**config.mk**
```make
export PLATFORM = ihp-sg13g2
export DESIGN_NAME = bch_decode_ctrl
export DESIGN_NICKNAME = d
export VERILOG_FILES = /design/src/rtl/bch_pkg.sv /design/src/rtl/bch_cbm_block.sv /design/src/rtl/bch_chien_step.sv /design/src/rtl/gf_multiplier.sv /design/src/rtl/bch_decode_ctrl.sv
export SDC_FILE = /design/constraint.sdc
export NUM_CORES = 1
export LEC_CHECK = 0
export ABC_AREA = 1
export BUFFER_PORTS_ARGS = -buffer_cell sg13g2_buf_2
export CORE_UTILIZATION = 45
export CTS_CLUSTER_DIAMETER = 40
export DETAILED_ROUTE_END_ITERATION = 8
export HOLD_SLACK_MARGIN = 0.03
export MAX_ROUTING_LAYER = Metal4
export RECOVER_POWER = 100
export SKIP_CTS_REPAIR_TIMING = 1
export SKIP_LAST_GASP = 1
export SLEW_MARGIN = 20
export SYNTH_ARGS = -nofsm -noshare
export SYNTH_HDL_FRONTEND = slang
export SYNTH_SLANG_ARGS = --single-unit
```
**constraint.sdc**
```tcl
create_clock -name clk -period 2.35 [get_ports clk]
set_input_delay 0.235 -clock clk [delete_from_list [all_inputs] [get_ports clk]]
set_output_delay 0.235 -clock clk [all_outputs]
set_load 0.01 [all_outputs]
```
**src/rtl/bch_pkg.sv**
```systemverilog
// Shared types, constants and GF(16) helpers for the BCH(15,7) t=2 decoder.
// Field is GF(2^4) generated by x^4+x+1; addition is XOR.
package bch_pkg;

    localparam int N = 15;
    localparam int K = 7;
    localparam int M = 4;

    localparam logic [4:0] GF_POLY = 5'b10011;

    typedef logic [3:0] gf_t;

    localparam gf_t ALPHA      = 4'b0010;
    localparam gf_t ALPHA3     = 4'b1000;
    localparam gf_t ALPHA_INV  = 4'b1001;
    localparam gf_t ALPHA_INV2 = 4'b1101;

    typedef enum logic [2:0] {
        ST_IDLE,
        ST_SYND,
        ST_KES,
        ST_CHIEN,
        ST_DONE
    } state_t;

    // Carry-less multiply followed by reduction modulo GF_POLY.
    function automatic gf_t gf_mul(input gf_t a, input gf_t b);
        logic [6:0] p;
        p = '0;
        for (int i = 0; i < 4; i++) begin
            if (b[i]) p = p ^ (7'(a) << i);
        end
        for (int i = 6; i >= 4; i--) begin
            if (p[i]) p = p ^ (7'(GF_POLY) << (i - 4));
        end
        return p[3:0];
    endfunction

endpackage

```
**src/rtl/bch_cbm_block.sv**
```systemverilog
// Error-locator coefficients for a t=2 BCH code from S1, S2, S3.
// lambda1 = S1, lambda2 = S3/S1 + S2 (zero when S1 is zero).
module bch_cbm_block
    import bch_pkg::*;
(
    input  gf_t i_s1,
    input  gf_t i_s2,
    input  gf_t i_s3,
    output gf_t o_lam1,
    output gf_t o_lam2
);

    // Inverse as x^14 = x^8 * x^4 * x^2.
    function automatic gf_t gf_inv(input gf_t x);
        gf_t x2;
        gf_t x4;
        gf_t x8;
        x2 = gf_mul(x, x);
        x4 = gf_mul(x2, x2);
        x8 = gf_mul(x4, x4);
        return gf_mul(gf_mul(x8, x4), x2);
    endfunction

    gf_t w_inv_s1;

    assign w_inv_s1 = gf_inv(i_s1);
    assign o_lam1   = i_s1;
    assign o_lam2   = (i_s1 == 4'd0) ? 4'd0
                    : (gf_mul(i_s3, w_inv_s1) ^ i_s2);

endmodule

```
**src/rtl/bch_chien_step.sv**
```systemverilog
// One Chien search position per enabled cycle.
// Holds lambda1*a^-i and lambda2*a^-2i; flags a root when they sum to 1.
module bch_chien_step
    import bch_pkg::*;
(
    input  logic clk,
    input  logic rst,
    input  logic i_load,
    input  logic i_en,
    input  gf_t  i_lam1,
    input  gf_t  i_lam2,
    output logic o_root
);

    gf_t r_t1;
    gf_t r_t2;
    gf_t w_t1_nxt;
    gf_t w_t2_nxt;

    gf_multiplier u_mul_t1 (
        .i_a (r_t1),
        .i_b (ALPHA_INV),
        .o_p (w_t1_nxt)
    );

    gf_multiplier u_mul_t2 (
        .i_a (r_t2),
        .i_b (ALPHA_INV2),
        .o_p (w_t2_nxt)
    );

    assign o_root = ((4'b0001 ^ r_t1 ^ r_t2) == 4'b0000);

    // Load the locator terms, then step them to the next position.
    always_ff @(posedge clk or posedge rst) begin
        if (rst) begin
            r_t1 <= '0;
            r_t2 <= '0;
        end else if (i_load) begin
            r_t1 <= i_lam1;
            r_t2 <= i_lam2;
        end else if (i_en) begin
            r_t1 <= w_t1_nxt;
            r_t2 <= w_t2_nxt;
        end
    end

endmodule

```
**src/rtl/gf_multiplier.sv**
```systemverilog
// Combinational GF(16) multiplier, x^4+x+1 reduction.
// Thin wrapper around the package multiply so it can be instanced.
module gf_multiplier
    import bch_pkg::*;
(
    input  gf_t i_a,
    input  gf_t i_b,
    output gf_t o_p
);

    assign o_p = gf_mul(i_a, i_b);

endmodule

```
**src/rtl/bch_decode_ctrl.sv**
```systemverilog
// BCH(15,7) t=2 decode sequencer: serial syndromes, locator, Chien search.
// Define BCH_EARLY_EXIT_EN to skip KES/CHIEN for zero-syndrome words.
module bch_decode_ctrl #(
    parameter int N = 15,
    parameter int K = 7,
    parameter int M = 4
) (
    input  logic         clk,
    input  logic         rst,
    input  logic         in_valid,
    output logic         in_ready,
    input  logic [N-1:0] in_codeword,
    output logic         out_valid,
    input  logic         out_ready,
    output logic [N-1:0] out_codeword,
    output logic [K-1:0] out_msg,
    output logic [1:0]   out_nerr,
    output logic         out_fail,
    output logic         busy
);

    import bch_pkg::*;

    if (N != 15) begin : g_bad_n
        $error("bch_decode_ctrl supports only N = 15");
    end
    if (K != 7 || M != 4) begin : g_bad_km
        $error("bch_decode_ctrl supports only K = 7, M = 4");
    end

    state_t       r_state;
    state_t       w_next;
    logic [N-1:0] r_rx;
    gf_t          r_s1;
    gf_t          r_s3;
    logic [3:0]   r_cnt;
    logic [N-1:0] r_mask;
    logic [1:0]   r_root_cnt;
    logic [1:0]   r_exp_deg;
    logic         r_kes_fail;
    logic         r_in_ready;
    logic         r_busy;
    logic         r_out_valid;
    logic [N-1:0] r_out_cw;
    logic [1:0]   r_out_nerr;
    logic         r_out_fail;

    gf_t  w_s1a;
    gf_t  w_s3a;
    gf_t  w_s2;
    gf_t  w_s1cube;
    gf_t  w_s1_nxt;
    gf_t  w_s3_nxt;
    gf_t  w_lam1;
    gf_t  w_lam2;
    logic w_rbit;
    logic w_root;
    logic w_load;
    logic w_en;
    logic w_fail;

    gf_multiplier u_mul_s1 (
        .i_a (r_s1),
        .i_b (ALPHA),
        .o_p (w_s1a)
    );

    gf_multiplier u_mul_s3 (
        .i_a (r_s3),
        .i_b (ALPHA3),
        .o_p (w_s3a)
    );

    gf_multiplier u_mul_sq (
        .i_a (r_s1),
        .i_b (r_s1),
        .o_p (w_s2)
    );

    gf_multiplier u_mul_cube (
        .i_a (w_s2),
        .i_b (r_s1),
        .o_p (w_s1cube)
    );

    bch_cbm_block u_cbm (
        .i_s1   (r_s1),
        .i_s2   (w_s2),
        .i_s3   (r_s3),
        .o_lam1 (w_lam1),
        .o_lam2 (w_lam2)
    );

    bch_chien_step u_chien (
        .clk    (clk),
        .rst    (rst),
        .i_load (w_load),
        .i_en   (w_en),
        .i_lam1 (w_lam1),
        .i_lam2 (w_lam2),
        .o_root (w_root)
    );

    assign w_rbit   = r_rx[r_cnt];
    assign w_s1_nxt = w_s1a ^ {3'b000, w_rbit};
    assign w_s3_nxt = w_s3a ^ {3'b000, w_rbit};
    assign w_fail   = r_kes_fail || (r_root_cnt != r_exp_deg);

    // Next state and Chien control strobes.
    always_comb begin
        w_next = r_state;
        w_load = 1'b0;
        w_en   = 1'b0;
        unique case (r_state)
            ST_IDLE: begin
                if (in_valid && r_in_ready) w_next = ST_SYND;
            end
            ST_SYND: begin
                if (r_cnt == 4'd0) begin
`ifdef BCH_EARLY_EXIT_EN
                    if (w_s1_nxt == 4'd0 && w_s3_nxt == 4'd0)
                        w_next = ST_DONE;
                    else
                        w_next = ST_KES;
`else
                    w_next = ST_KES;
`endif
                end
            end
            ST_KES: begin
                w_load = 1'b1;
                w_next = ST_CHIEN;
            end
            ST_CHIEN: begin
                w_en = 1'b1;
                if (r_cnt == 4'd14) w_next = ST_DONE;
            end
            ST_DONE: begin
                if (r_out_valid && out_ready) w_next = ST_IDLE;
            end
            default: w_next = ST_IDLE;
        endcase
    end

    // State register plus registered handshake/status flags.
    always_ff @(posedge clk or posedge rst) begin
        if (rst) begin
            r_state    <= ST_IDLE;
            r_in_ready <= 1'b0;
            r_busy     <= 1'b0;
        end else begin
            r_state    <= w_next;
            r_in_ready <= (w_next == ST_IDLE);
            r_busy     <= (w_next != ST_IDLE);
        end
    end

    // Datapath: syndromes, classification, error mask and result.
    always_ff @(posedge clk or posedge rst) begin
        if (rst) begin
            r_rx        <= '0;
            r_s1        <= '0;
            r_s3        <= '0;
            r_cnt       <= '0;
            r_mask      <= '0;
            r_root_cnt  <= '0;
            r_exp_deg   <= '0;
            r_kes_fail  <= 1'b0;
            r_out_valid <= 1'b0;
            r_out_cw    <= '0;
            r_out_nerr  <= '0;
            r_out_fail  <= 1'b0;
        end else begin
            unique case (r_state)
                ST_IDLE: begin
                    if (in_valid && r_in_ready) begin
                        r_rx       <= in_codeword;
                        r_s1       <= '0;
                        r_s3       <= '0;
                        r_cnt      <= 4'd14;
                        r_mask     <= '0;
                        r_root_cnt <= '0;
                        r_exp_deg  <= '0;
                        r_kes_fail <= 1'b0;
                    end
                end
                ST_SYND: begin
                    r_s1  <= w_s1_nxt;
                    r_s3  <= w_s3_nxt;
                    r_cnt <= r_cnt - 4'd1;
                end
                ST_KES: begin
                    r_cnt      <= 4'd0;
                    r_mask     <= '0;
                    r_root_cnt <= '0;
                    if (r_s1 == 4'd0) begin
                        r_exp_deg  <= 2'd0;
                        r_kes_fail <= (r_s3 != 4'd0);
                    end else if (r_s3 == w_s1cube) begin
                        r_exp_deg  <= 2'd1;
                        r_kes_fail <= 1'b0;
                    end else begin
                        r_exp_deg  <= 2'd2;
                        r_kes_fail <= 1'b0;
                    end
                end
                ST_CHIEN: begin
                    if (w_root) begin
                        r_mask[r_cnt] <= ~r_mask[r_cnt];
                        r_root_cnt    <= r_root_cnt + 2'd1;
                    end
                    r_cnt <= r_cnt + 4'd1;
                end
                ST_DONE: begin
                    if (!r_out_valid) begin
                        r_out_valid <= 1'b1;
                        if (w_fail) begin
                            r_out_cw   <= r_rx;
                            r_out_nerr <= 2'd3;
                            r_out_fail <= 1'b1;
                        end else begin
                            r_out_cw   <= r_rx ^ r_mask;
                            r_out_nerr <= r_root_cnt;
                            r_out_fail <= 1'b0;
                        end
                    end else if (out_ready) begin
                        r_out_valid <= 1'b0;
                    end
                end
                default: ;
            endcase
        end
    end

    assign in_ready     = r_in_ready;
    assign busy         = r_busy;
    assign out_valid    = r_out_valid;
    assign out_codeword = r_out_cw;
    assign out_msg      = r_out_cw[N-1:N-K];
    assign out_nerr     = r_out_nerr;
    assign out_fail     = r_out_fail;

endmodule

```
**ihp-sg13g2_excerpts/config.mk**
```make
# From ihp-sg13g2/config.mk (excerpt)
# A value set with ?= is a default, which the design's own settings replace.
export DONT_USE_CELLS += \
sg13g2_lgcp_1 \
sg13g2_sighold \
sg13g2_slgcp_1 \
sg13g2_dfrbp_2
export MIN_ROUTING_LAYER    ?= Metal2
export MAX_ROUTING_LAYER    ?= Metal5
```
**ihp-sg13g2_excerpts/tech.lef**
```lef
# From ihp-sg13g2/lef/sg13g2_tech.lef (excerpt)
LAYER Metal1
  TYPE ROUTING ;
  DIRECTION HORIZONTAL ;
  PITCH 0.42 ;
  WIDTH 0.16 ;
END Metal1
LAYER Metal2
  TYPE ROUTING ;
  DIRECTION VERTICAL ;
  PITCH 0.48 ;
  WIDTH 0.20 ;
END Metal2
LAYER Metal3
  TYPE ROUTING ;
  DIRECTION HORIZONTAL ;
  PITCH 0.42 ;
  WIDTH 0.20 ;
END Metal3
LAYER Metal4
  TYPE ROUTING ;
  DIRECTION VERTICAL ;
  PITCH 0.48 ;
  WIDTH 0.20 ;
END Metal4
LAYER Metal5
  TYPE ROUTING ;
  DIRECTION HORIZONTAL ;
  PITCH 0.42 ;
  WIDTH 0.20 ;
END Metal5
# From ihp-sg13g2/lef/sg13g2_stdcell.lef (excerpt)
SITE CoreSite
  CLASS CORE ;
  SIZE 0.48 BY 3.78 ;
END CoreSite
```
**ihp-sg13g2_excerpts/setRC.tcl**
```tcl
# From ihp-sg13g2/setRC.tcl (excerpt)
# Resistance in kohm and capacitance in pF, per um of wire. Final timing uses extracted values instead.
set_layer_rc -layer Metal2 -resistance 2.53519E-03 -capacitance 1.69121E-04
set_layer_rc -layer Metal3 -resistance 1.54329E-03 -capacitance 1.82832E-04
set_layer_rc -layer Metal4 -resistance 6.31424E-04 -capacitance 1.66454E-04
set_layer_rc -layer Metal5 -resistance 6.84051E-04 -capacitance 8.57431E-05
set_wire_rc -signal -resistance 2.07259E-03 -capacitance 1.73072E-04
set_wire_rc -clock -resistance 2.48603E-03 -capacitance 1.44812E-04
```
**ihp-sg13g2_excerpts/cells.lib**
```liberty
/* An excerpt, not the whole library; the values are those that the flow read. It holds, for a
   selection of cell families, the type with the most total area after synthesis of run 1. Some
   cells of the worst setup path after synthesis of run 1 are included. Some of that path's arcs
   have their delay table, with only the index points near the path's slews and loads. Everything
   else is left out. */
/* ihp-sg13g2/lib/sg13g2_stdcell_typ_1p20V_25C.lib */
library (sg13g2_stdcell_typ_1p20V_25C) {
  delay_model : table_lookup;
  capacitive_load_unit (1,pf);
  leakage_power_unit : "1pW";
  time_unit : "1ns";
  voltage_unit : "1V";
  nom_temperature : 25;
  nom_voltage : 1.2;
  operating_conditions (sg13g2_stdcell_typ_1p20V_25C) {
    process : 1;
    temperature : 25;
    voltage : 1.2;
  }
  lu_table_template (TIMING_DELAY_7x7ds1) {
    variable_1 : input_net_transition;
    variable_2 : total_output_net_capacitance;
  }
  cell (sg13g2_buf_16) {
    area : 45.36;
    pin (X) {
      direction : "output";
      function : "A";
      timing () {
        related_pin : "A";
        timing_sense : positive_unate;
        timing_type : combinational;
        cell_fall (TIMING_DELAY_7x7ds1) {
          index_1 ("0.0186, 0.0966");
          index_2 ("0.001, 0.3744, 0.624");
          values ( \
            "0.0631229, 0.12956, 0.165312", \
            "0.100157, 0.167888, 0.203552" \
          );
        }
      }
    }
    pin (A) {
      direction : "input";
      capacitance : 0.0170499;
      rise_capacitance : 0.0173358;
      fall_capacitance : 0.016764;
    }
  }
  cell (sg13g2_dfrbpq_1) {
    area : 48.9888;
    cell_leakage_power : 510.516;
    pin (Q) {
      direction : "output";
      function : "IQ";
    }
    pin (CLK) {
      direction : "input";
      capacitance : 0.00276968;
      rise_capacitance : 0.00296935;
      fall_capacitance : 0.00253673;
    }
    pin (D) {
      direction : "input";
      capacitance : 0.00141962;
      rise_capacitance : 0.00140953;
      fall_capacitance : 0.00142972;
    }
    pin (RESET_B) {
      direction : "input";
      capacitance : 0.00508666;
      rise_capacitance : 0.00509659;
      fall_capacitance : 0.00507838;
    }
    ff (IQ,IQN) {
      clear : "RESET_B'";
      clocked_on : "CLK";
      next_state : "D";
    }
  }
  cell (sg13g2_inv_4) {
    area : 10.8864;
    pin (Y) {
      direction : "output";
      function : "!(A)";
      timing () {
        related_pin : "A";
        timing_sense : negative_unate;
        timing_type : combinational;
        cell_rise (TIMING_DELAY_7x7ds1) {
          index_1 ("0.0186, 0.0966");
          index_2 ("0.001, 0.0936, 0.156");
          values ( \
            "0.01671, 0.0844096, 0.127816", \
            "0.031066, 0.126824, 0.17191" \
          );
        }
      }
    }
    pin (A) {
      direction : "input";
      capacitance : 0.0112211;
      rise_capacitance : 0.0114223;
      fall_capacitance : 0.0110198;
    }
  }
  cell (sg13g2_nand2_1) {
    area : 7.2576;
    cell_leakage_power : 81.2456;
    pin (Y) {
      direction : "output";
      function : "!(A*B)";
    }
    pin (A) {
      direction : "input";
      capacitance : 0.00288593;
      rise_capacitance : 0.00292764;
      fall_capacitance : 0.00284422;
    }
    pin (B) {
      direction : "input";
      capacitance : 0.00297812;
      rise_capacitance : 0.00309603;
      fall_capacitance : 0.0028602;
    }
  }
  cell (sg13g2_nor2_1) {
    area : 7.2576;
    cell_leakage_power : 82.9235;
    pin (Y) {
      direction : "output";
      function : "!(A+B)";
    }
    pin (A) {
      direction : "input";
      capacitance : 0.00304068;
      rise_capacitance : 0.00301218;
      fall_capacitance : 0.00306918;
    }
    pin (B) {
      direction : "input";
      capacitance : 0.00291906;
      rise_capacitance : 0.00299277;
      fall_capacitance : 0.00284534;
    }
  }
  cell (sg13g2_nor2b_2) {
    area : 12.7008;
    pin (Y) {
      direction : "output";
      function : "!(A+!B_N)";
      timing () {
        related_pin : "A";
        timing_sense : negative_unate;
        timing_type : combinational;
        cell_fall (TIMING_DELAY_7x7ds1) {
          index_1 ("0.0186, 0.0966");
          index_2 ("0.001, 0.0468");
          values ( \
            "0.0200522, 0.0762119", \
            "0.0392955, 0.122412" \
          );
        }
      }
    }
    pin (A) {
      direction : "input";
      capacitance : 0.00567165;
      rise_capacitance : 0.00582798;
      fall_capacitance : 0.00551533;
    }
    pin (B_N) {
      direction : "input";
      capacitance : 0.00268047;
      rise_capacitance : 0.00272502;
      fall_capacitance : 0.00263592;
    }
  }
  cell (sg13g2_o21ai_1) {
    area : 9.072;
    pin (Y) {
      direction : "output";
      function : "!((A1+A2)*B1)";
      timing () {
        related_pin : "A2";
        timing_sense : negative_unate;
        timing_type : combinational;
        cell_rise (TIMING_DELAY_7x7ds1) {
          index_1 ("0.0186, 0.0966");
          index_2 ("0.001, 0.0234");
          values ( \
            "0.0584838, 0.216364", \
            "0.0878974, 0.251992" \
          );
        }
      }
    }
    pin (A1) {
      direction : "input";
      capacitance : 0.00337155;
      rise_capacitance : 0.00346418;
      fall_capacitance : 0.00327892;
    }
    pin (A2) {
      direction : "input";
      capacitance : 0.0033406;
      rise_capacitance : 0.00352754;
      fall_capacitance : 0.00315366;
    }
    pin (B1) {
      direction : "input";
      capacitance : 0.00320963;
      rise_capacitance : 0.00329962;
      fall_capacitance : 0.00311964;
    }
  }
}
```
# [Cells and area after synthesis of run 1, for the excerpt's cell types]
[synth_cell_usage] lib_cell="dfrbpq_1" n=79 area_um2=3870.1
[synth_cell_usage] lib_cell="nand2_1" n=88 area_um2=638.7
[synth_cell_usage] lib_cell="nor2_1" n=75 area_um2=544.3
[synth_cell_usage] lib_cell="o21ai_1" n=59 area_um2=535.2
[synth_cell_usage] lib_cell="buf_16" n=1 area_um2=45.4
[synth_cell_usage] lib_cell="inv_4" n=3 area_um2=32.7
[synth_cell_usage] lib_cell="nor2b_2" n=1 area_um2=12.7
[synth_cell_usage] lib_cell="other types (24)" n=275 area_um2=2900.6
[synth_cell_usage] lib_cell="total" n=581 area_um2=8579.7

# [Slew, load and delay along the worst setup path after synthesis of run 1]
# Ideal clock, no wire load.
[synth_path_start] path_kind="register to register" launch_clock_arrival_ns=0.0000
[synth_arcs] lib_cell="dfrbpq_1" arc="CLK to Q" edge_in_out="rise to rise" in_slew_ns=0.0000 fanout=4 output_load_pF=0.0176 arc_delay_ns=0.1956 t_out_ns=0.1956
[synth_arcs] lib_cell="nand2_2" arc="B to Y" edge_in_out="rise to fall" in_slew_ns=0.0809 fanout=1 output_load_pF=0.0084 arc_delay_ns=0.0704 t_out_ns=0.2660
[synth_arcs] lib_cell="buf_8" arc="A to X" edge_in_out="fall to fall" in_slew_ns=0.0433 fanout=9 output_load_pF=0.0478 arc_delay_ns=0.0914 t_out_ns=0.3574
[synth_arcs] lib_cell="inv_8" arc="A to Y" edge_in_out="fall to rise" in_slew_ns=0.0340 fanout=6 output_load_pF=0.0211 arc_delay_ns=0.0270 t_out_ns=0.3844
[synth_arcs] lib_cell="nor2_2" arc="B to Y" edge_in_out="rise to fall" in_slew_ns=0.0212 fanout=2 output_load_pF=0.0141 arc_delay_ns=0.0371 t_out_ns=0.4215
[synth_arcs] lib_cell="inv_4" arc="A to Y" edge_in_out="fall to rise" in_slew_ns=0.0402 fanout=3 output_load_pF=0.0120 arc_delay_ns=0.0296 t_out_ns=0.4512
[synth_arcs] lib_cell="nor2b_2" arc="A to Y" edge_in_out="rise to fall" in_slew_ns=0.0238 fanout=5 output_load_pF=0.0174 arc_delay_ns=0.0421 t_out_ns=0.4933
[synth_arcs] lib_cell="a21oi_2" arc="B1 to Y" edge_in_out="fall to rise" in_slew_ns=0.0455 fanout=1 output_load_pF=0.0060 arc_delay_ns=0.0643 t_out_ns=0.5576
[synth_arcs] lib_cell="nand2_2" arc="B to Y" edge_in_out="rise to fall" in_slew_ns=0.0548 fanout=1 output_load_pF=0.0084 arc_delay_ns=0.0617 t_out_ns=0.6193
[synth_arcs] lib_cell="buf_8" arc="A to X" edge_in_out="fall to fall" in_slew_ns=0.0410 fanout=9 output_load_pF=0.0353 arc_delay_ns=0.0858 t_out_ns=0.7051
[synth_arcs] lib_cell="inv_4" arc="A to Y" edge_in_out="fall to rise" in_slew_ns=0.0294 fanout=2 output_load_pF=0.0060 arc_delay_ns=0.0226 t_out_ns=0.7277
[synth_arcs] lib_cell="nand4_1" arc="B to Y" edge_in_out="rise to fall" in_slew_ns=0.0160 fanout=1 output_load_pF=0.0036 arc_delay_ns=0.0906 t_out_ns=0.8183
[synth_arcs] lib_cell="buf_4" arc="A to X" edge_in_out="fall to fall" in_slew_ns=0.0897 fanout=6 output_load_pF=0.0325 arc_delay_ns=0.1187 t_out_ns=0.9370
[synth_arcs] lib_cell="buf_16" arc="A to X" edge_in_out="fall to fall" in_slew_ns=0.0412 fanout=10 output_load_pF=0.0315 arc_delay_ns=0.0793 t_out_ns=1.0163
[synth_arcs] lib_cell="o21ai_1" arc="A2 to Y" edge_in_out="fall to rise" in_slew_ns=0.0226 fanout=1 output_load_pF=0.0014 arc_delay_ns=0.0629 t_out_ns=1.0792
[synth_path_end] arrival_ns=1.0792 required_ns=2.2235 path_slack_ns=1.1443

==> reports/metrics.yaml, run 1 <==
run_status:
  status: "finished, violations left"
  violations: "fanout limit"
clock_network:
  worstSkewPairLatency_ps: 330
  numCtsBuffers: 17
  htree_levels: 4
  clk_pin_slew_worst_paths_ps: 30
  cts_tree: "done"
  cts_sinks: 79
  clock-root-buffer: "buf_4"
  clockBufferDepth: 2
die:
  die_h_um: 173
  start_util_pct: 45.8
  coreArea_um2: 18700
  die_w_um: 173
  dieArea_um2: 30000
  taps: 0
  io-pin-count: 47
  fp-row-count: 36
logic_synthesis:
  synth_ff_type: "dfrbpq_1"
  ys_warn_count: 1
  syn_area_um2: 8580
  yosysSeqAreaShare_pct: 45.1
  ys_types: 31
  syn_nets: 600
  synth_seq_cells: 79
  syn_avg_cell_area_um2: 14.8
  syn_inst: 581
worst_setup_path:
  r2r-start: "r_state[2]"
  setup.worst_path.start_class: "flop"
  crit_path_max_fanout: 8
  critPathCaptureType: "flop"
  r2r_end: "r_mask[0]"
  r2r_slack_ps: 420
  reg2reg_depth: 13
  path_cells: "inv_1 > nand2_2 > buf_1 > inv_1 > nor2_1 > inv_4 > nor2b_1 > a21oi_2 > nand2_1 > inv_4 > nand4_1 > buf_1 > o21ai_1"
  cp.arrival_ps: 2130
  crit_required_ps: 2550
  slowest_delay_ps: 350
  worstSetupPathType: "flop to flop"
  cp_slowest_cell: "nand4_1"
place:
  gp_congestion: 0.621
  dp_hpwl_um: 12200
  placedInstanceArea_um2: 8810
  numPortBuffers: 46
route:
  routed_wl_um: 15400
  routedWlPerCell_um: 23.9
  drtIter0Drc: 241
  drcViolationCount: 0
  postRouteAntennaNets: 0
  vias: 3920
  viasPerCell: 6.06
  drtPass1Iterations: 4
sta:
  rsz0062_at_grt: "no"
  hold_viol: 0
  worst_pin_slew_ps: 410
  drv_fanout: 1
  tns_ps: 0
  skew_ps: 3.85
  post-route-period-util_pct: 82.2
  min_period_ps: 1930
  max_freq_mhz: 518
  setup_viol: 0
  slew_headroom_pct: 83.6
  drv_slew: 0
layout:
  final_nets: 667
  fin_area_um2: 9100
  drive_gt1_share_pct: 10.2
  antenna_cells: 0
  area_delta_synth_final_pct: 6.05
worst_hold_path:
  hold_class: "input pin to flop"
  min_from: "in_codeword[3]"
  worst_hold_path.endpoint: "r_rx[3]"
  min_path_cells: 2
pwr:
  total_power_uw: 5730
  leakage_uw: 0.638
  power_density_nw_per_um2: 630
  irDropWorstVdd_mv: 6.60
global_routing:
  grt_pass1_vias: 4024
  grt-ovfl-total: 0
  track_usage_pct: 9.72
  grt_max_degree: 17
  grt_antenna_before_repair: 0
  grt_pass1_wl_um: 24800
flow_run:
  cap_viol_max_count: 0
==> power by group <==
part / internal (µW) / switching, µW / total [µW]
Combinational: 821 / 1320 / 2150
Sequential: 2430 / 298 / 2730
Clock: 514 / 346 / 860
==> critical path, delay by kind of cell (launching register included) <==
kind / cells / cell delay, ps
AO/OA/AOI/OAI: 2 / 200
buffers and inverters: 6 / 650
flip-flops: 1 / 190
AND/OR/NAND/NOR: 5 / 760
==> per-layer routing <==
layer	global-route usage (%)	wire length, µm	vias to the layer above
Metal4	0.210	466	0
Metal3	10.5	6560	63
Metal5	-	0	-
Metal2	18.2	8420	1787
Metal1	-	-	2070
==> cell families (layout without fill, tap and decap cells) <==
family                    after synthesis  in the layout  share of synthesized area, %
DFF                                    79             79                          45.1
and+or+nand+nor                       229            229                          21.5
xor gates and xnor gates               40             40                          6.77
AOI/OAI and AO/OA                     118            118                          13.2
buffers and inverters                  99            165                          9.96
muxes                                  16             16                          3.38
==> sequential cells by signal, summed over array words and instances, names as in the netlist, 2 cells and up <==
register and flops:
r_rx 15, r_state 3, r_s1 4, r_cnt 4, out_codeword 15, r_exp_deg 2
u_chien.r_t2 4, r_s3 4, r_root_cnt 2, out_nerr 2, u_chien.r_t1 4, r_mask 15
==> final cells by class <==
| class | instances | area, µm² |
|---|---|---|
| Inverter | 66 | 385 |
| Timing Repair Buffer | 81 | 621 |
| Clock inverter | 1 | 5.44 |
| Clock buffer | 17 | 392 |
| Fill cell | 1136 | 9650 |
| Sequential cell | 79 | 3870 |
| Multi-Input combinational cell | 403 | 3830 |
==> layout by cell type (no fill, tap or decap), drive strengths merged <==
cell / netlist / routed
a21o: 2 / 2
a21oi: 38 / 38
a221oi: 2 / 2
a22oi: 17 / 17
buf: 33 / 98
dfrbpq: 79 / 79
inv: 66 / 67
mux2: 16 / 16
nand2: 102 / 102
nand2b: 9 / 9
nand3: 19 / 19
nand4: 6 / 6
nor2: 84 / 84
nor2b: 3 / 3
nor3: 3 / 3
nor4: 3 / 3
o21ai: 59 / 59
xnor2: 17 / 17
xor2: 23 / 23
==> worst max path at each step <==
stage,from,endpoint,slack (ps),cells past startpoint
2_1_floorplan,rst,busy,540,1
3_3_place_gp,r_state[1],r_mask[4],660,9
3_5_place_dp,r_state[1],r_mask[0],560,9
4_1_cts,r_state[1],r_mask[0],560,9
5_1_grt,r_state[2],r_mask[1],220,13
6_report,r_state[2],r_mask[0],420,13
==> cell usage after synthesis, types with 2 or more instances <==
| master | number | area share, % |
|---|---|---|
| nand2_1 | 88 | 7.4 |
| dfrbpq_1 | 79 | 45 |
| nor2_1 | 75 | 6.3 |
| o21ai_1 | 59 | 6.2 |
| inv_1 | 51 | 3.2 |
| a21oi_1 | 35 | 3.7 |
| xor2_1 | 23 | 3.9 |
| nand3_1 | 19 | 2.0 |
| a22oi_1 | 17 | 2.1 |
| xnor2_1 | 17 | 2.9 |
| mux2_1 | 16 | 3.4 |
| buf_1 | 15 | 1.3 |
| nand2_2 | 14 | 1.8 |
| inv_2 | 11 | 0.93 |
| nor2_2 | 9 | 1.1 |
| buf_8 | 8 | 2.2 |
| nand2b_1 | 8 | 0.85 |
| nand4_1 | 6 | 0.76 |
| buf_2 | 5 | 0.53 |
| buf_4 | 4 | 0.68 |
| a21oi_2 | 3 | 0.51 |
| inv_4 | 3 | 0.38 |
| nor3_1 | 3 | 0.32 |
| nor4_1 | 3 | 0.38 |
| a21o_1 | 2 | 0.30 |
| a221oi_1 | 2 | 0.34 |
| nor2b_1 | 2 | 0.21 |
==> stage by stage <==
stage | instances | util, % | hold slack, ps | setup WS (ps)
2_1_floorplan | 581 | - | 279 | 536
3_3_place_gp | 629 | 47.0 | 294 | 661
3_5_place_dp | 629 | 47.0 | 292 | 558
4_1_cts | 647 | 49.1 | 72.0 | 561
5_1_grt | 647 | 48.5 | 60.7 | 224
6_report | 647 | 48.5 | 90.9 | 418
(Power assumes the default switching activity.)
==> run 2, diff against run 1 <==
Settings changed: ABC_AREA 1 to 0.
Clock period 2.35 ns to 1.79 ns, I/O delays scaled along.
==> run 2 against run 1 <==
Net effect: the run still ends with fanout limit unresolved; combinational power is 73% higher; die area is 12% higher; fmax is 19% higher; register-to-register slack worse by 250 ps; synthesized cell count is 8.6% higher; worst hold slack worse by 13 ps; critical path type unchanged; largest cell class is now multi-input gates.
==> reports/metrics.yaml, run 2 <==
clock_network:
  cts_sinks: 79
  clk_pin_slew_worst_paths_ps: 30
  htree_levels: 4
  clockBufferDepth: 2
  cts_tree: "done"
  numCtsBuffers: 17
  worstSkewPairLatency_ps: 290
  clock-root-buffer: "buf_8"
pwr:
  irDropWorstVdd_mv: 15.0
  leakage_uw: 0.723
  total_power_uw: 9290
  power_density_nw_per_um2: 873
place:
  numPortBuffers: 46
  dp_hpwl_um: 14900
  gp_congestion: 0.613
flow_run:
  cap_viol_max_count: 0
worst_setup_path:
  worstSetupPathType: "flop to flop"
  r2r-start: "r_s1[3]"
  crit_required_ps: 1930
  cp_slowest_cell: "dfrbpq_1"
  crit_path_max_fanout: 8
  setup.worst_path.start_class: "flop"
  r2r_end: "u_chien.r_t2[0]"
  cp.arrival_ps: 1770
  critPathCaptureType: "flop"
  slowest_delay_ps: 260
  reg2reg_depth: 8
  path_cells: "buf_1 > nand2_1 > nand3_1 > a21oi_1 > nor4_1 > xor2_1 > xnor2_1 > a221oi_1"
  r2r_slack_ps: 170
sta:
  min_period_ps: 1620
  drv_fanout: 1
  max_freq_mhz: 617
  skew_ps: 7.97
  setup_viol: 0
  drv_slew: 0
  tns_ps: 0
  worst_pin_slew_ps: 382
  slew_headroom_pct: 84.8
  post-route-period-util_pct: 90.6
  rsz0062_at_grt: "no"
  hold_viol: 0
layout:
  final_nets: 732
  final_cell_mix: "105 x buf_1, 103 x o21ai_1, 79 x dfrbpq_1, 64 x nand2_1"
  drive_gt1_share_pct: 6.60
  area_delta_synth_final_pct: 7.74
  antenna_cells: 0
  final_common_cell: "buf_1"
  final_core_util_pct: 50.1
die:
  die_h_um: 183
  coreArea_um2: 21200
  start_util_pct: 46.5
  io-pin-count: 47
  fp-row-count: 38
  die_w_um: 183
  dieArea_um2: 33500
  taps: 0
worst_hold_path:
  min_from: "in_codeword[1]"
  worst_hold_path.endpoint: "r_rx[1]"
  hold_class: "input pin to flop"
  min_path_cells: 2
run_status:
  status: "finished, violations left"
  violations: "fanout limit"
logic_synthesis:
  syn_nets: 650
  yosysMostFrequentCell: "o21ai_1"
  yosys-top-cells-count: "103 x o21ai_1, 79 x dfrbpq_1, 64 x nand2_1"
  yosysSeqAreaShare_pct: 39.2
  ys_types: 37
  synth_ff_type: "dfrbpq_1"
  syn_inst: 631
  syn_area_um2: 9870
  syn_avg_cell_area_um2: 15.6
  synth_top_area_share_pct: 39.2
  synth_seq_cells: 79
  synth_largest_area_cell: "dfrbpq_1"
  ys_warn_count: 1
  synth.area.top_cells: "dfrbpq_1 39%, o21ai_1 9.5%, mux2_1 4.8%, nand2_1 4.7%, a21oi_1 4.1%"
route:
  routed_wl_um: 19400
  viasPerCell: 6.84
  routedWlPerCell_um: 27.3
  drcViolationCount: 0
  postRouteAntennaNets: 0
  drtIter0Drc: 419
  drtPass1Iterations: 4
  vias: 4871
global_routing:
  grt_antenna_before_repair: 0
  grt-ovfl-total: 0
  grt_max_degree: 17
  grt_pass1_wl_um: 31300
  grt_pass1_vias: 4726
  track_usage_pct: 11.0
==> run 2: cell types whose count changed after synthesis, sizes merged, moves of 18 or more <==
| cell | delta |
|---|---|
| inv | -49 |
| nand2b | +18 |
| buf | +30 |
| nor2 | -38 |
| o21ai | +44 |
| nand2 | -38 |
==> run 2: per-stage QoR <==
stage	hold WS (ps)	setup WS, ps	std cells	cell area (µm²)
2_1_floorplan	270	31.9	631	9870
3_3_place_gp	273	291	694	9960
3_5_place_dp	277	249	694	9960
4_1_cts	55.1	233	712	10700
5_1_grt	48.8	84.6	712	10600
6_report	78.2	168	712	10600
==> run 2: worst max-delay path, delay by kind of cell, from the launching register on <==
family                    cells  cell delay (ps)
AOI/OAI and AO/OA             2              220
buffers and inverters         1              200
DFF                           1              260
xor gates and xnor gates      2              330
and+or+nand+nor               3              480
==> run 2: kinds of logic (layout without fill, tap and decap cells) <==
family / Yosys count / count (layout) / synth area share [%]
simple gates: 221 / 221 / 19.7
compound gates: 183 / 183 / 18.1
buf+inv: 80 / 161 / 10.4
flops: 79 / 79 / 39.2
xor+xnor: 35 / 35 / 5.15
mux: 33 / 33 / 7.48
==> run 2: final cells by class <==
| cell class | instances | area, µm² |
|---|---|---|
| Clock inverter | 1 | 5.44 |
| Timing Repair Buffer | 126 | 953 |
| Fill cell | 1227 | 10600 |
| Sequential cell | 79 | 3870 |
| Multi-Input combinational cell | 472 | 4960 |
| Clock buffer | 17 | 749 |
| Inverter | 17 | 98.0 |
==> run 2: worst max-delay path by stage <==
stage,from,endpoint,slack (ps),cells past startpoint
detailed placement,r_s1[3],u_chien.r_t2[1],250,9
global route,r_s1[3],u_chien.r_t2[0],80,8
floorplan,rst,busy,30,1
finish,r_s1[3],u_chien.r_t2[0],170,8
CTS,r_s1[3],u_chien.r_t2[1],230,9
global placement,r_s1[0],u_chien.r_t2[3],290,8
==> run 2: metal layers <==
metal	wire length [µm]	track usage [%]	share of wire, %
Metal3	7940	11.2	41
Metal4	955	0.334	4.9
Metal5	0	-	0
Metal2	10500	21.5	54
==> run 2: report_power, final <==
| part | switching [µW] | internal (µW) |
|---|---|---|
| clock | 560 | 1340 |
| sequential | 428 | 3250 |
| combinational | 2120 | 1590 |
==> run 3, diff against run 2 <==
Settings changed: SYNTH_HIERARCHICAL set to 1, TNS_END_PERCENT set to 5.
==> run 3 against run 2 <==
Net effect: the flow finishes with violations (fanout limit, setup timing); area after synthesis grew 25%; power grew 34%; routed wire length grew 22%; sequential power shrank 4%; largest power group unchanged; highest routed layer unchanged.
==> reports/metrics.yaml, run 3 <==
worst_setup_path:
  cp_slowest_cell: "dfrbpq_2"
  crit_path_max_fanout: 8
  cp.arrival_ps: 2010
  path_buf_inv: 3
  setup.worst_path.start_class: "flop"
  worstSetupPathType: "flop to flop"
  crit_required_ps: 1970
  critPathCaptureType: "flop"
  worst_path_dominant_cell_family: "buffers and inverters"
  crit_top_cell: "buf_1"
  path_cells: "buf_1 > buf_1 > buf_1 > xor2_1 > nand2_1 > o21ai_1 > a221oi_1 > xnor2_1 > xor2_1 > mux2_1 > mux2_1"
  slowest_delay_ps: 200
die:
  die_h_um: 201
  taps: 0
  fp-row-count: 43
  die_w_um: 201
  start_util_pct: 46.0
  coreArea_um2: 26800
  dieArea_um2: 40200
  io-pin-count: 47
layout:
  antenna_cells: 0
  final_cell_mix: "151 x buf_1, 127 x nand2_1, 83 x xnor2_1, 75 x dfrbpq_1, 74 x o21ai_1"
  final_common_cell: "buf_1"
  final_nets: 1075
  drive_gt1_share_pct: 7.11
  area_delta_synth_final_pct: 14.9
pwr:
  irDropWorstVdd_mv: 21.6
  clockPowerShare_pct: 15.5
  internal_power_uw: 7860
  pwr-share-comb_pct: 56.1
  power_density_nw_per_um2: 878
  p_sw_uw: 4590
  leakage_uw: 0.854
  swShare_pct: 36.9
  pwr-share-seq_pct: 28.5
global_routing:
  track_usage_pct: 11.1
  grt_pass1_vias: 6068
  grt_antenna_before_repair: 0
  grt_max_degree: 17
  grt-ovfl-total: 0
  grt_pass1_wl_um: 38000
clock_network:
  cts_tree: "done"
  clockBufferDepth: 2
  htree_levels: 4
  clock-root-buffer: "buf_8"
  worstSkewPairLatency_ps: 300
  cts_sinks: 79
  clk_pin_slew_worst_paths_ps: 30
  numCtsBuffers: 17
logic_synthesis:
  synth_seq_cells: 79
  yosysMostFrequentCell: "nand2_1"
  syn_area_um2: 12300
  yosysSeqAreaShare_pct: 31.4
  ys_types: 41
  syn_avg_cell_area_um2: 14.6
  synth_top_area_share_pct: 31.4
  yosys-top-cells-count: "127 x nand2_1, 83 x xnor2_1, 79 x dfrbpq_1"
  ys_warn_count: 11
  syn_inst: 842
  synth_largest_area_cell: "dfrbpq_1"
  synth_ff_type: "dfrbpq_1"
  synth.area.top_cells: "dfrbpq_1 31%, xnor2_1 9.8%, nand2_1 7.5%, mux2_1 7.2%, o21ai_1 5.4%"
route:
  drcViolationCount: 0
  viasPerCell: 5.70
  routed_wl_um: 23600
  vias: 6010
  drtPass1Iterations: 4
  routedWlPerCell_um: 22.4
  drtIter0Drc: 308
  postRouteAntennaNets: 0
sta:
  slew_headroom_pct: 85.7
  drv_slew: 0
  setup_ws_ps: -41.1
  max_freq_mhz: 546
  post-route-period-util_pct: 102
  setup_viol: 3
  worst_pin_slew_ps: 359
  rsz0062_at_grt: "yes"
  skew_ps: 12.7
  hold_slack_ps: 68.8
  hold_viol: 0
  min_period_ps: 1830
  drv_fanout: 1
worst_hold_path:
  hold_class: "input pin to flop"
run_status:
  violations: "fanout limit, setup timing"
  status: "finished, violations left"
place:
  numPortBuffers: 46
  pre_cts_ws_ps: -68.6
  gp_congestion: 0.578
  dp_hpwl_um: 18800
flow_run:
  cap_viol_max_count: 0
==> run 3: power by group through the flow <==
stage | combinational [µW] | sequential, µW | clock, µW
finish | 6980 | 3540 | 1920
global route | 7740 | 3600 | 2010
CTS | 6790 | 3540 | 1940
detailed placement | 6750 | 3560 | 0
global placement | 6710 | 3550 | 0
floorplan | 5540 | 3580 | 0
==> run 3: final cells by class <==
cell class	instances	area (µm²)
fillers	1582	12700
flip-flops and latches	79	3880
clock buffers	17	749
clock inverters	1	5.44
repair buffers	178	1390
multi-input cells	651	7300
tie cells	84	610
inverters	45	247
==> run 3: path summary, 6_finish.rpt <==
kind,startpoint,end,slack [ps],cells after the start
max in group asynchronous,rst,r_mask[13],960,4
min in group asynchronous,rst,r_state[2],260,2
setup reg to reg,r_s1[3],u_chien/r_t2[1],-40,11
hold reg to reg,out_codeword[6],out_codeword[6],280,2
hold / removal,in_codeword[12],r_rx[12],70,2
setup / recovery,r_s1[3],u_chien/r_t2[1],-40,11
==> run 3: kinds of logic after synthesis <==
family                    share of synthesized area, %
buffers and inverters                             8.89
muxes                                             9.06
other                                            0.235
AOI/OAI and AO/OA                                 11.2
xor gates and xnor gates                          14.4
and+or+nand+nor                                   24.9
DFF                                               31.4
==> run 3: per-layer routing <==
layer | global-route usage (%) | routed length, µm
Metal3 | 12.5 | 10100
Metal5 | - | 0
Metal2 | 20.3 | 13100
Metal4 | 0.0777 | 448
==> run 3: through the flow <==
step | std cells | total power [µW] | area [µm²] | util (%) | TNS [ps]
floorplan | 922 | 9110 | 12900 | - | -648
global placement | 1028 | 10300 | 13400 | 50.0 | -61.3
detailed placement | 1028 | 10300 | 13400 | 50.0 | -143
CTS | 1046 | 12300 | 14200 | 52.8 | -183
global route | 1055 | 13400 | 14200 | 52.8 | -1050
finish | 1055 | 12500 | 14200 | 52.8 | -89.4
